===== src/rtl/vga_bounce_rect_if.sv =====
// Raster-position and colour-output bundle between the VGA timing generator,
// the bouncing-rectangle renderer and the DAC pins.
interface vga_bounce_rect_if #(
  parameter int COLOR_BITS = 4
);
  logic [9:0]            pos_h;
  logic [9:0]            pos_v;
  logic                  blank;
  logic                  enable;
  logic [COLOR_BITS-1:0] red;
  logic [COLOR_BITS-1:0] green;
  logic [COLOR_BITS-1:0] blue;
  logic                  bounce;

  modport master (
    output pos_h, pos_v, blank, enable,
    input  red, green, blue, bounce
  );

  modport slave (
    input  pos_h, pos_v, blank, enable,
    output red, green, blue, bounce
  );
endinterface


===== src/rtl/vga_bounce_rect.sv =====
// Draws one solid rectangle on a 640x480 raster and moves it once per frame,
// bouncing off all four edges and rotating the foreground colour on each bounce.
//
// state      | meaning
// FG_MAGENTA | foreground is red + blue
// FG_YELLOW  | foreground is red + green
// FG_CYAN    | foreground is green + blue
module vga_bounce_rect #(
  parameter int WIDTH      = 20,
  parameter int HEIGHT     = 100,
  parameter int X_START    = 320,
  parameter int Y_START    = 240,
  parameter int STEP_X     = 2,
  parameter int STEP_Y     = 1,
  parameter int H_ACTIVE   = 640,
  parameter int V_ACTIVE   = 480,
  parameter int COLOR_BITS = 4
) (
  input  logic             clk,
  input  logic             rst,
  vga_bounce_rect_if.slave vga
);

  localparam logic [10:0] WIDTH_C    = 11'(WIDTH);
  localparam logic [10:0] HEIGHT_C   = 11'(HEIGHT);
  localparam logic [10:0] X_START_C  = 11'(X_START);
  localparam logic [10:0] Y_START_C  = 11'(Y_START);
  localparam logic [10:0] STEP_X_C   = 11'(STEP_X);
  localparam logic [10:0] STEP_Y_C   = 11'(STEP_Y);
  localparam logic [10:0] H_ACTIVE_C = 11'(H_ACTIVE);
  localparam logic [10:0] V_ACTIVE_C = 11'(V_ACTIVE);
  localparam logic [COLOR_BITS-1:0] MAX = {COLOR_BITS{1'b1}};

  typedef enum logic [1:0] {
    FG_MAGENTA = 2'd0,
    FG_YELLOW  = 2'd1,
    FG_CYAN    = 2'd2
  } fg_t;

  fg_t fg_q, fg_d;

  logic [10:0] x_left, y_bottom, x_nx, y_nx;
  logic        dir_x, dir_y, dir_x_nx, dir_y_nx;
  logic        hit_x, hit_y, tick, any_hit;
  logic [10:0] px_x, px_y;
  logic        on_rect;
  logic [COLOR_BITS-1:0] red_d, green_d, blue_d;
  logic [COLOR_BITS-1:0] red_q, green_q, blue_q;
  logic        bounce_q;

  // First blanked line, column 0: safely outside the visible frame.
  assign tick    = vga.enable && (vga.pos_h == 10'd0) && ({1'b0, vga.pos_v} == V_ACTIVE_C);
  assign any_hit = hit_x || hit_y;

  always_comb begin
    x_nx     = x_left;
    dir_x_nx = dir_x;
    hit_x    = 1'b0;
    if (dir_x) begin
      if (x_left + WIDTH_C + STEP_X_C > H_ACTIVE_C) begin
        x_nx     = H_ACTIVE_C - WIDTH_C;
        dir_x_nx = 1'b0;
        hit_x    = 1'b1;
      end else begin
        x_nx = x_left + STEP_X_C;
      end
    end else if (x_left < STEP_X_C) begin
      x_nx     = '0;
      dir_x_nx = 1'b1;
      hit_x    = 1'b1;
    end else begin
      x_nx = x_left - STEP_X_C;
    end
  end

  always_comb begin
    y_nx     = y_bottom;
    dir_y_nx = dir_y;
    hit_y    = 1'b0;
    if (dir_y) begin
      if (y_bottom + HEIGHT_C + STEP_Y_C > V_ACTIVE_C) begin
        y_nx     = V_ACTIVE_C - HEIGHT_C;
        dir_y_nx = 1'b0;
        hit_y    = 1'b1;
      end else begin
        y_nx = y_bottom + STEP_Y_C;
      end
    end else if (y_bottom < STEP_Y_C) begin
      y_nx     = '0;
      dir_y_nx = 1'b1;
      hit_y    = 1'b1;
    end else begin
      y_nx = y_bottom - STEP_Y_C;
    end
  end

  // A corner hit still advances the colour by a single step.
  always_comb begin
    fg_d = fg_q;
    if (tick && any_hit) begin
      case (fg_q)
        FG_MAGENTA: fg_d = FG_YELLOW;
        FG_YELLOW:  fg_d = FG_CYAN;
        default:    fg_d = FG_MAGENTA;
      endcase
    end
  end

  always_ff @(posedge clk) begin
    if (rst) fg_q <= FG_MAGENTA;
    else     fg_q <= fg_d;
  end

  always_ff @(posedge clk) begin
    if (rst) begin
      x_left   <= X_START_C;
      y_bottom <= Y_START_C;
      dir_x    <= 1'b1;
      dir_y    <= 1'b1;
      bounce_q <= 1'b0;
    end else begin
      if (tick) begin
        x_left   <= x_nx;
        y_bottom <= y_nx;
        dir_x    <= dir_x_nx;
        dir_y    <= dir_y_nx;
      end
      bounce_q <= tick && any_hit;
    end
  end

  // Cartesian y grows upward from the bottom of the active area.
  assign px_x    = {1'b0, vga.pos_h};
  assign px_y    = V_ACTIVE_C - {1'b0, vga.pos_v};
  assign on_rect = (px_x >= x_left) && (px_x < x_left + WIDTH_C) &&
                   (px_y >= y_bottom) && (px_y < y_bottom + HEIGHT_C);

  always_comb begin
    red_d   = '0;
    green_d = '0;
    blue_d  = '0;
    if (!vga.blank) begin
      if (on_rect) begin
        case (fg_q)
          FG_MAGENTA: begin red_d = MAX; blue_d  = MAX; end
          FG_YELLOW:  begin red_d = MAX; green_d = MAX; end
          default:    begin green_d = MAX; blue_d = MAX; end
        endcase
      end else begin
        green_d = MAX;
      end
    end
  end

  always_ff @(posedge clk) begin
    if (rst) begin
      red_q   <= '0;
      green_q <= '0;
      blue_q  <= '0;
    end else begin
      red_q   <= red_d;
      green_q <= green_d;
      blue_q  <= blue_d;
    end
  end

  assign vga.red    = red_q;
  assign vga.green  = green_q;
  assign vga.blue   = blue_q;
  assign vga.bounce = bounce_q;

endmodule


===== src/flat_wrapper.sv =====
// flat-port wrapper written by rule: the top's interface ports become plain ports
module vga_bounce_rect_flat 
#(
  parameter int WIDTH      = 20,
  parameter int HEIGHT     = 100,
  parameter int X_START    = 320,
  parameter int Y_START    = 240,
  parameter int STEP_X     = 2,
  parameter int STEP_Y     = 1,
  parameter int H_ACTIVE   = 640,
  parameter int V_ACTIVE   = 480,
  parameter int COLOR_BITS = 4
)
  (clk, rst, vga_pos_h, vga_pos_v, vga_blank, vga_enable, vga_red, vga_green, vga_blue, vga_bounce);
  vga_bounce_rect_if #(.COLOR_BITS(COLOR_BITS)) vga_i ();
  input  logic clk;
  input  logic rst;
  input wire logic [$bits(vga_i.pos_h)-1:0] vga_pos_h;
  input wire logic [$bits(vga_i.pos_v)-1:0] vga_pos_v;
  input wire logic [$bits(vga_i.blank)-1:0] vga_blank;
  input wire logic [$bits(vga_i.enable)-1:0] vga_enable;
  output wire logic [$bits(vga_i.red)-1:0] vga_red;
  output wire logic [$bits(vga_i.green)-1:0] vga_green;
  output wire logic [$bits(vga_i.blue)-1:0] vga_blue;
  output wire logic [$bits(vga_i.bounce)-1:0] vga_bounce;
  assign vga_i.pos_h = vga_pos_h;
  assign vga_i.pos_v = vga_pos_v;
  assign vga_i.blank = vga_blank;
  assign vga_i.enable = vga_enable;
  assign vga_red = vga_i.red;
  assign vga_green = vga_i.green;
  assign vga_blue = vga_i.blue;
  assign vga_bounce = vga_i.bounce;
  vga_bounce_rect #(.WIDTH(WIDTH), .HEIGHT(HEIGHT), .X_START(X_START), .Y_START(Y_START), .STEP_X(STEP_X), .STEP_Y(STEP_Y), .H_ACTIVE(H_ACTIVE), .V_ACTIVE(V_ACTIVE), .COLOR_BITS(COLOR_BITS)) u_core (.clk(clk), .rst(rst), .vga(vga_i));
endmodule

===== config.mk =====
export PLATFORM = asap7
export DESIGN_NAME = vga_bounce_rect_flat
export DESIGN_NICKNAME = d
export VERILOG_FILES = /design/src/rtl/vga_bounce_rect_if.sv /design/src/rtl/vga_bounce_rect.sv /design/src/flat_wrapper.sv
export SDC_FILE = /design/constraint.sdc
export NUM_CORES = 1
export LEC_CHECK = 0
export ABC_CLOCK_PERIOD_IN_PS = 410
export BUFFER_PORTS_ARGS = -buffer_cell BUFx3_ASAP7_75t_R
export CAP_MARGIN = 25
export CORE_MARGIN = 1.2
export CORE_UTILIZATION = 35
export CORNER = TC
export CTS_BUF_LIST = BUFx4_ASAP7_75t_R BUFx8_ASAP7_75t_R BUFx16f_ASAP7_75t_R
export DETAILED_ROUTE_END_ITERATION = 10
export PLACE_DENSITY_LB_ADDON = 0.25
export SLEW_MARGIN = 10
export SYNTH_ARGS = -nofsm -noshare
export SYNTH_HDL_FRONTEND = slang
export SYNTH_SLANG_ARGS = --single-unit

===== constraint.sdc =====
# times in ps, capacitances in fF
create_clock -name clk -period 410 [get_ports clk]
set_input_delay 20.5 -clock clk [delete_from_list [all_inputs] [get_ports clk]]
set_output_delay 20.5 -clock clk [all_outputs]
set_load 0.5 [all_outputs]

==> results.md, run 1 <==
* Status: complete, no violations
* Unique masters post-synth at about 40
* Worst VDD drop at 0.00101 V
* Commonest cells after routing, fill and taps aside: BUFx3, INVx1, AO21x1, DFFHQNx1, OA21x2
* Final net count at 532
* Worst hold start: vga_blank
* Worst path required time at roughly 450 ps
* P_leak at 60.2 nW
* Total number of vias at 4,493
* Worst Skew at roughly 3.5 ps
* Syn. warnings at 1
* Chip width at between 10 and 15 um
* Max Root-Sink Buffers at 2
* Commonest non-fill, non-tap cell in the layout: BUFx3
* Worst R2R Start: u_core.y_bottom[4]$_SDFFE_PP1P_
* Wl on M2 at between 500 and 600 um
* Hold crit path type: in2reg
* Max frequency at 2720 MHz
* Final antenna-violating net count at 0
* Initial Util at a little over a third
* PortBufs at 36
* Worst skew pair latency at roughly 55 ps
* Via-per-instance ratio at 7.51
* Core area at 150 um^2
* Dpl cell area at around 59 um^2
* Reg-to-Reg End: u_core.fg_q[0]$_SDFFE_PP0P_
* DRT iter0 DRCs at approximately 120
* Root buf cell: BUFx4
* Synth Register Bits at 29
* Drt pass-1 iters at 3
* Pins Over Slew Limit at 0
* Post-Syn Instances at around 480
* Post-DP HPWL at around 950 um
* Routed wl M3 at 566 um
* Tmin final at between 300 and 400 ps
* Register area share after synthesis at 15.8%
* Area growth syn-to-layout at 11.1%
* Tightest Pin Transition at roughly 110 ps
* GRT overflow at 0
* Synth Net Count at 501
* Hold path depth at 3
* Largest fanout on the critical path at 8
* DRC viols at 0
* Clock Sink Count at 29
* CTS buffer count at 5
* Post-route cell area at 59.4 um^2
* # rows at between 40 and 50
* PwrDens at ~3300 mW/mm^2
* Die span in y at roughly 15 um
* Syn avg cell area at roughly 0.11 um^2
* Worst Setup Start Kind: flop
* M4 WL at between 80 and 90 um
* CTS tree: built
* Die Area at 218 um^2
* Max cap viols at 0
* First-pass GRT wire length at a little under 2 mm
* Top FF cell, synth: DFFHQNx1
* Setup-failing EPs final at 0
* Avg WL per Cell at 2.02 um
* Total wire length at approximately 1.2 mm
* Ys async rst share at 0%
* Uppermost routed layer: M5
* Final Wtd Congestion at approximately 0.57
* Clk pin slew, worst setup/hold paths at about 20 ps
* Critical path type: reg2reg
* Crit. End Element: flop
* Total Routing Usage GR at slightly below 7%
* IO Pins at 37
* Share of cells above drive strength 1 at 39.0%
* Worst Hold Endpoint: u_core.vga.green[2]$_SDFF_PP0_
* Vias in the first global route at between 4,000 and 5,000
* Fill count at around 780
* Arrival time worst endpoint at 410 ps
* Worst Reg-to-Reg Cells at 8
* Fraction of the cycle the final worst path needs at roughly nine tenths
* CTS H-tree lvls at 2
* Setup_tns at 0 ps
* RSZ-0062 raised after global routing: false
* Reg2reg setup slack at 42 ps
* Mapped Area at approximately 53 um^2
* Fin. Hold Viols at 0
* Worst slew margin at between 60% and 70%
* Largest net degree at the start of global routing at 18
* N_diodes at 0
-- worst max-delay path by stage --
stage,from,cells past startpoint,endpoint,slack (ps)
floorplan,u_core.x_left[1]$_SDFFE_PP0P_,9,u_core.fg_q[0]$_SDFFE_PP0P_,52
global placement,vga_pos_v[1],9,u_core.vga.red[2]$_SDFF_PP0_,26
detailed placement,vga_pos_v[1],9,u_core.vga.red[2]$_SDFF_PP0_,23
CTS,u_core.y_bottom[4]$_SDFFE_PP1P_,8,u_core.fg_q[0]$_SDFFE_PP0P_,44
global route,u_core.y_bottom[4]$_SDFFE_PP1P_,8,u_core.fg_q[0]$_SDFFE_PP0P_,32
finish,u_core.y_bottom[4]$_SDFFE_PP1P_,8,u_core.fg_q[0]$_SDFFE_PP0P_,42
-- flip-flops by register name, indices dropped and copies added, names as in the netlist --
name,count
u_core.y_bottom,11
u_core.x_left,10
u_core.fg_q,2
u_core.dir_x,1
u_core.dir_y,1
u_core.vga.blue,1
u_core.vga.bounce,1
u_core.vga.green,1
u_core.vga.red,1
-- report_power, final --
| group | switching (mW) | leakage (nW) | internal [mW] | total, mW |
|---|---|---|---|---|
| Clock | 0.0285 | 0.955 | 0.0344 | 0.0628 |
| Combinational | 0.0223 | 52.9 | 0.0246 | 0.0470 |
| Sequential | 0.000605 | 6.29 | 0.0841 | 0.0848 |
| Total | 0.0514 | 60.2 | 0.143 | 0.195 |
-- worst max-delay path, cell delays in order, from the launching register on --
cell and delay (ps):
DFFHQNx1 71, OR3x1 46, AO21x1 34, XNOR2x2 44, AND5x1 31, OA21x2 35
OAI21x1 27, AND5x1 46, AO21x1 18
-- layout make-up --
cell class / instances / area [um^2] / area share, %
Clock buffer: 7 / 0.787 / 1.33
Inverter: 50 / 2.19 / 3.68
Multi-Input combinational cell: 357 / 39.6 / 66.8
Sequential cell: 29 / 8.46 / 14.2
Tap cell: 90 / 2.62 / 4.42
Timing Repair Buffer: 65 / 5.67 / 9.55
-- kinds of logic (layout without fill, tap and decap cells) --
family	Yosys count	after routing	share of synthesized area, %
buffers and inverters	91	122	9.99
XOR/XNOR	24	24	7.29
flip-flops	29	29	15.8
AND/OR/NAND/NOR	161	161	28.5
AO/OA/AOI/OAI	166	166	36.9
adder cells (fa/ha/maj)	6	6	1.47
-- routing by layer --
metal / global-route usage [%] / vias to the layer above
M1: - / 1793
M2: 16.6 / 2500
M3: 13.1 / 175
M4: 1.73 / 25
M5: 1.27 / 0
M6: 0 / 0
M7: 0 / -
-- through the flow --
step | power (mW) | utilization [%] | cells | hold slack [ps] | setup slack [ps]
6_report | 0.195 | 39.7 | 598 | 5.61 | 41.7
5_1_grt | 0.201 | 39.7 | 598 | 3.83 | 32.2
4_1_cts | 0.196 | 39.7 | 598 | 4.45 | 43.9
3_5_place_dp | 0.135 | 39.1 | 590 | 56.4 | 23.1
3_3_place_gp | 0.134 | 39.1 | 590 | 55.9 | 26.0
2_1_floorplan | 0.123 | - | 477 | 46.7 | 51.6
-- cells in the mapped netlist (2+ instances only) --
library cell / number / area share [%]
OR2x2: 12 / 2.0
AND5x1: 6 / 1.3
AO22x1: 9 / 2.2
AO32x1: 7 / 1.5
AOI211x1: 5 / 1.6
AND4x1: 7 / 1.3
NOR2x1: 20 / 3.3
OA22x2: 7 / 1.9
BUFx2: 38 / 5.2
AO21x1: 42 / 6.9
XNOR2x2: 15 / 4.5
INVx1: 50 / 4.1
OR5x1: 2 / 0.44
OR3x1: 22 / 3.6
AOI22x1: 7 / 1.9
XNOR2x1: 3 / 0.98
AND2x2: 27 / 4.4
NOR3x1: 3 / 0.90
NAND3x1: 2 / 0.60
AO221x1: 17 / 4.6
MAJx2: 6 / 1.5
OA211x2: 14 / 3.1
AND3x1: 23 / 3.8
OA31x2: 3 / 1.2
NAND2x1: 21 / 3.4
DFFHQNx1: 29 / 16
AOI21x1: 13 / 2.8
XOR2x2: 6 / 1.8
BUFx6f: 2 / 0.55
OAI21x1: 9 / 2.0
AND4x2: 2 / 0.44
OA21x2: 28 / 5.3
OR4x1: 12 / 2.3
-- repair_timing --
item,CTS,global route
hold buffers,1,0
setup buffers,0,0
endpoints found under the hold margin,3,0
resized for setup,0,0
No activity file was read; power rests on OpenSTA's default activity.
==> run 2, diff against run 1 <==
==> constraint.sdc (replaced) <==
# times in ps, capacitances in fF
create_clock -name clk -period 410 [get_ports clk]
set_input_delay 0 -clock clk [delete_from_list [all_inputs] [get_ports clk]]
set_output_delay 0 -clock clk [all_outputs]
set_load 0.5 [all_outputs]
==> results.md, run 2 (same netlist as run 1, synthesis figures left out) <==
* Status: complete, no violations
* DRC viols at 0
* Hold path depth at 4
* Initial Util at a little over a third
* Max cap viols at 0
* Final Wtd Congestion at ~0.57
* WHS at between 3 and 4 ps
* Fin. Hold Viols at 0
* CTS tree: built
* Pre-CTS WS at 48.8 ps
* Post-DP HPWL at approximately 970 um
* Total Routing Usage GR at 6.77%
* Crit. End Element: flop
* Worst skew pair latency at 54 ps
* Worst slew margin at between 60 and 70%
* Root buf cell: BUFx4
* Max FFs per register at 11
* Commonest non-fill, non-tap cell in the layout: BUFx3
* Arrival time worst endpoint at 402 ps
* Reg2reg setup slack at around 50 ps
* Worst path required time at ~450 ps
* Avg WL per Cell at ~2 um
* Largest fanout on the critical path at 11
* P_leak at between 50 and 60 nW
* Drt pass-1 iters at 4
* Core Util, Final at roughly 40%
* N_diodes at 0
* Critical path type: reg2reg
* IO Pins at 37
* CTS buffer count at 5
* Largest Register: u_core.y_bottom
* First-pass GRT wire length at approximately 1.9 mm
* Setup_tns at 0 ps
* PwrDens at roughly 3200 mW/mm^2
* Worst Skew at 3.32 ps
* RSZ-0062 raised after global routing: false
* Total wire length at 1.24 mm
* Die span in y at around 15 um
* Commonest cells after routing, fill and taps aside: BUFx3, INVx1, AO21x1, DFFHQNx1, OA21x2
* Overall Power at 0.189 mW
* Worst R2R Start: u_core.y_bottom[7]$_SDFFE_PP1P_
* Crit path from: u_core.y_bottom[7]$_SDFFE_PP1P_
* Area growth syn-to-layout at 11.0%
* CTS H-tree lvls at 2
* Max Root-Sink Buffers at 2
* Worst Hold Endpoint: u_core.vga.green[2]$_SDFF_PP0_
* Clock Sink Count at 29
* Die Area at 218 um^2
* Post CTS Setup Buffer Count at 0
* Final antenna-violating net count at 0
* Fin worst setup slack at ~50 ps
* Worst Setup Start Kind: flop
* GRT overflow at 0
* Core area at 150 um^2
* Total number of vias at ~4,600
* Pins Over Slew Limit at 0
* Via-per-instance ratio at about 7.7
* Setup-failing EPs final at 0
* Share of cells above drive strength 1 at about 40%
* DRT iter0 DRCs at 94
* Worst VDD drop at about 0.00095 V
* Fraction of the cycle the final worst path needs at 87.8%
* Largest net degree at the start of global routing at 16
* Tightest Pin Transition at between 100 and 150 ps
* Biggest regs: u_core.y_bottom: 11 flops, u_core.x_left: 10 flops, u_core.fg_q: 2 flops
* Worst Reg-to-Reg Cells at 8
* Chip width at 14.8 um
* Max frequency at 2780 MHz
* Tmin final at ~360 ps
* PortBufs at 36
* Clk pin slew, worst setup/hold paths at roughly 20 ps
* Vias in the first global route at approximately 4,100
* Reg-to-Reg End: u_core.y_bottom[1]$_SDFFE_PP0P_
* Worst hold start: vga_pos_h[9]
* # rows at 45
* Hold crit path type: in2reg
* Final net count at approximately 530
run 2: cell types whose count changed in the layout (fill, tap and decap cells not counted), sizes merged:
cell / change
INV: +2
run 2: repair_timing:
action / CTS / global route
hold buffers: 5 / 0
resized for setup: 0 / 0
hold endpoints to repair: 18 / 0
setup endpoints to repair: 0 / 0
run 2: report_power, final:
group	switching [mW]	internal, mW
Sequential	0.000604	0.0840
Combinational	0.0225	0.0249
Clock	0.0296	0.0275
run 2: worst max-delay path: stages, from the launching register on:
cell      delay (ps)
DFFHQNx1          86
OR3x1             42
AO21x1            27
XNOR2x2           36
AND5x1            45
OA21x2            36
AO221x1           32
OA21x2            22
OA21x2            20
run 2: worst max path at each step:
stage | endpoint | slack, ps
5_1_grt | u_core.y_bottom[1]$_SDFFE_PP0P_ | 39
3_3_place_gp | u_core.y_bottom[1]$_SDFFE_PP0P_ | 49
3_5_place_dp | u_core.vga.red[2]$_SDFF_PP0_ | 49
2_1_floorplan | u_core.fg_q[0]$_SDFFE_PP0P_ | 52
4_1_cts | u_core.y_bottom[1]$_SDFFE_PP0P_ | 51
6_report | u_core.y_bottom[1]$_SDFFE_PP0P_ | 50
run 2: metrics by stage:
step                instances  cell area (um^2)
detailed placement        587              58.2
finish                    600              59.3
global placement          587              58.2
CTS                       600              59.3
global route              600              59.3
floorplan                 477              53.4
run 2: per-layer routing:
layer,up-vias,track usage [%],routed length (um)
M1,1795,-,-
M2,2567,16.8,545
M3,221,13.3,579
M4,21,1.33,90
M5,0,1.10,21
M6,0,0,0
M7,-,0,0
run 2: final cells by class:
type | instances | area (um^2)
Timing Repair Buffer | 66 | 5.70
Fill cell | 802 | 90.3
Sequential cell | 29 | 8.46
Tap cell | 90 | 2.62
Multi-Input combinational cell | 357 | 39.6
Clock inverter | 2 | 0.117
Inverter | 50 | 2.19
Clock buffer | 6 | 0.612
==> run 3, diff against run 2 <==
--- a/config.mk
+++ b/config.mk
@@ -9,7 +9,7 @@
 export BUFFER_PORTS_ARGS = -buffer_cell BUFx3_ASAP7_75t_R
 export CAP_MARGIN = 25
 export CORE_MARGIN = 1.2
-export CORE_UTILIZATION = 35
+export CORE_UTILIZATION = 60
 export CORNER = TC
 export CTS_BUF_LIST = BUFx4_ASAP7_75t_R BUFx8_ASAP7_75t_R BUFx16f_ASAP7_75t_R
 export DETAILED_ROUTE_END_ITERATION = 10
==> results.md, run 3 (same netlist as run 1, synthesis figures left out) <==
* Status: complete, no violations
* Commonest non-fill, non-tap cell in the layout: BUFx3
* Worst Skew at 3.17 ps
* Die Area at 140 um^2
* PortBufs at 36
* Pre-CTS WS at 32.0 ps
* Worst path required time at 456 ps
* GRT overflow at 0
* Worst slew margin at approximately 46%
* Worst Hold Endpoint: u_core.vga.green[2]$_SDFF_PP0_
* Hold crit path type: in2reg
* Worst Setup Start Kind: flop
* CP max stage cell: DFFHQNx1
* Post-DP HPWL at 893 um
* CTS H-tree lvls at 2
* Worst hold start: vga_pos_h[9]
* Largest fanout on the critical path at 10
* Post-route cell area at ~59 um^2
* Clock Sink Count at 29
* Share of cells above drive strength 1 at approximately two fifths
* Drt pass-1 iters at 4
* Setup-failing EPs final at 0
* RSZ-0062 raised after global routing: false
* First-pass GRT wire length at 1.90 mm
* Fin worst setup slack at 31.5 ps
* N_diodes at 0
* Vias in the first global route at 4,104
* Cell mode on critical path: OA21x2
* CP Cell Sequence: OR3x1 > AO21x1 > XNOR2x2 > AND5x1 > OA21x2 > AO221x1 > OA21x2 > OA21x2
* Avg WL per Cell at roughly 2.0 um
* Total Routing Usage GR at between 10% and 20%
* Fin. Hold Viols at 0
* Dpl cell area at about 57 um^2
* DRT iter0 DRCs at 150
* Total number of vias at between 4,000 and 5,000
* Overall Power at roughly 0.20 mW
* IO Pins at 37
* Final net count at 530
* Root buf cell: BUFx4
* Via-per-instance ratio at between 7 and 8
* Fraction of the cycle the final worst path needs at just over 90%
* P_leak at a little under 60 nW
* Pins Over Slew Limit at 0
* CTS tree: built
* Chip width at between 10 and 15 um
* Worst Reg-to-Reg Cells at 8
* Critical path type: reg2reg
* Biggest regs: u_core.y_bottom: 11 flops, u_core.x_left: 10 flops, u_core.fg_q: 2 flops
* Tightest Pin Transition at around 170 ps
* Hold path depth at 4
* Core area at between 80 and 90 um^2
* DRC viols at 0
* Tmin final at approximately 380 ps
* Max frequency at between 2000 and 3000 MHz
* # rows at 34
* Max FFs per register at 11
* Setup_tns at 0 ps
* Reg2reg setup slack at ~31 ps
* Total wire length at between 1 and 1.5 mm
* Area growth syn-to-layout at 9.58%
* Final antenna-violating net count at 0
* Largest net degree at the start of global routing at 23
* Worst skew pair latency at about 55 ps
* CP peak stage delay at 81 ps
* Arrival time worst endpoint at around 420 ps
* Worst R2R Start: u_core.y_bottom[3]$_SDFFE_PP0P_
* Final Wtd Congestion at slightly above 0.6
* Crit. End Element: flop
* Clk pin slew, worst setup/hold paths at 21 ps
* Post CTS Setup Buffer Count at 0
* CTS buffer count at 5
* Fill count at just over 500
* Largest Register: u_core.y_bottom
* Commonest cells after routing, fill and taps aside: BUFx3, INVx1, AO21x1, DFFHQNx1, OA21x2
* Max cap viols at 0
* PwrDens at about 3400 mW/mm^2
* Max Root-Sink Buffers at 2
* Die span in y at between 10 and 15 um
* Worst VDD drop at between 0.001 and 0.0015 V
* Reg-to-Reg End: u_core.y_bottom[1]$_SDFFE_PP0P_
* Initial Util at just over 60%
-- run 3: cell types whose count changed in the layout (fill, tap and decap cells not counted), sizes merged --
cell,previous run,this run
BUF,72,69
-- run 3: worst max path at each step --
| stage | from | slack (ps) | end |
|---|---|---|---|
| after floorplan | u_core.x_left[1]$_SDFFE_PP0P_ | 52 | u_core.fg_q[0]$_SDFFE_PP0P_ |
| after global placement | u_core.y_bottom[3]$_SDFFE_PP0P_ | 37 | u_core.y_bottom[1]$_SDFFE_PP0P_ |
| after detailed placement | u_core.y_bottom[3]$_SDFFE_PP0P_ | 32 | u_core.y_bottom[1]$_SDFFE_PP0P_ |
| after CTS | u_core.x_left[3]$_SDFFE_PP0P_ | 35 | u_core.vga.green[2]$_SDFF_PP0_ |
| after global routing | u_core.x_left[3]$_SDFFE_PP0P_ | 22 | u_core.fg_q[1]$_SDFFE_PP0P_ |
| final | u_core.y_bottom[3]$_SDFFE_PP0P_ | 31 | u_core.y_bottom[1]$_SDFFE_PP0P_ |
-- run 3: timing repair --
item	CTS	global route
resized for setup	0	0
hold buffers	5	0
hold endpoints to repair	18	0
-- run 3: where the power goes --
group          internal [mW]  switching, mW  total [mW]
logic                 0.0249         0.0228      0.0478
registers             0.0838       0.000355      0.0842
clock network         0.0323         0.0337      0.0659
-- run 3: cell type report --
cell class | count | area [um^2] | share of cell area, %
tap | 68 | 1.98 | 3.39
clock buffer | 6 | 0.685 | 1.17
inverter | 50 | 2.19 | 3.74
sequential | 29 | 8.46 | 14.4
clock inverter | 2 | 0.160 | 0.274
timing repair buffer | 63 | 5.44 | 9.29
multi-input combinational | 357 | 39.6 | 67.7
-- run 3: routing by layer --
| metal | part of all wire (%) | track usage (%) | wire length, um | vias to the layer above |
|---|---|---|---|---|
| M7 | 0 | 0 | 0 | - |
| M5 | 2.5 | 1.82 | 29 | 0 |
| M2 | 38 | 25.8 | 444 | 2452 |
| M3 | 48 | 19.9 | 557 | 308 |
| M6 | 0 | 0 | 0 | 0 |
| M1 | - | - | - | 1788 |
| M4 | 12 | 1.65 | 134 | 38 |
-- run 3: through the flow --
step,std cells,util [%],hold slack (ps)
6_report,575,68.3,1.98
2_1_floorplan,477,-,26.2
4_1_cts,575,68.3,2.35
5_1_grt,575,68.3,2.87
3_3_place_gp,562,66.9,34.0
3_5_place_dp,562,66.9,34.1
-- run 3: worst max-delay path, delay by kind of cell (launching register included) --
kind | cells | cell delay (ps)
compound gates | 5 | 145
simple gates | 2 | 106
flops | 1 | 81
xor+xnor | 1 | 36
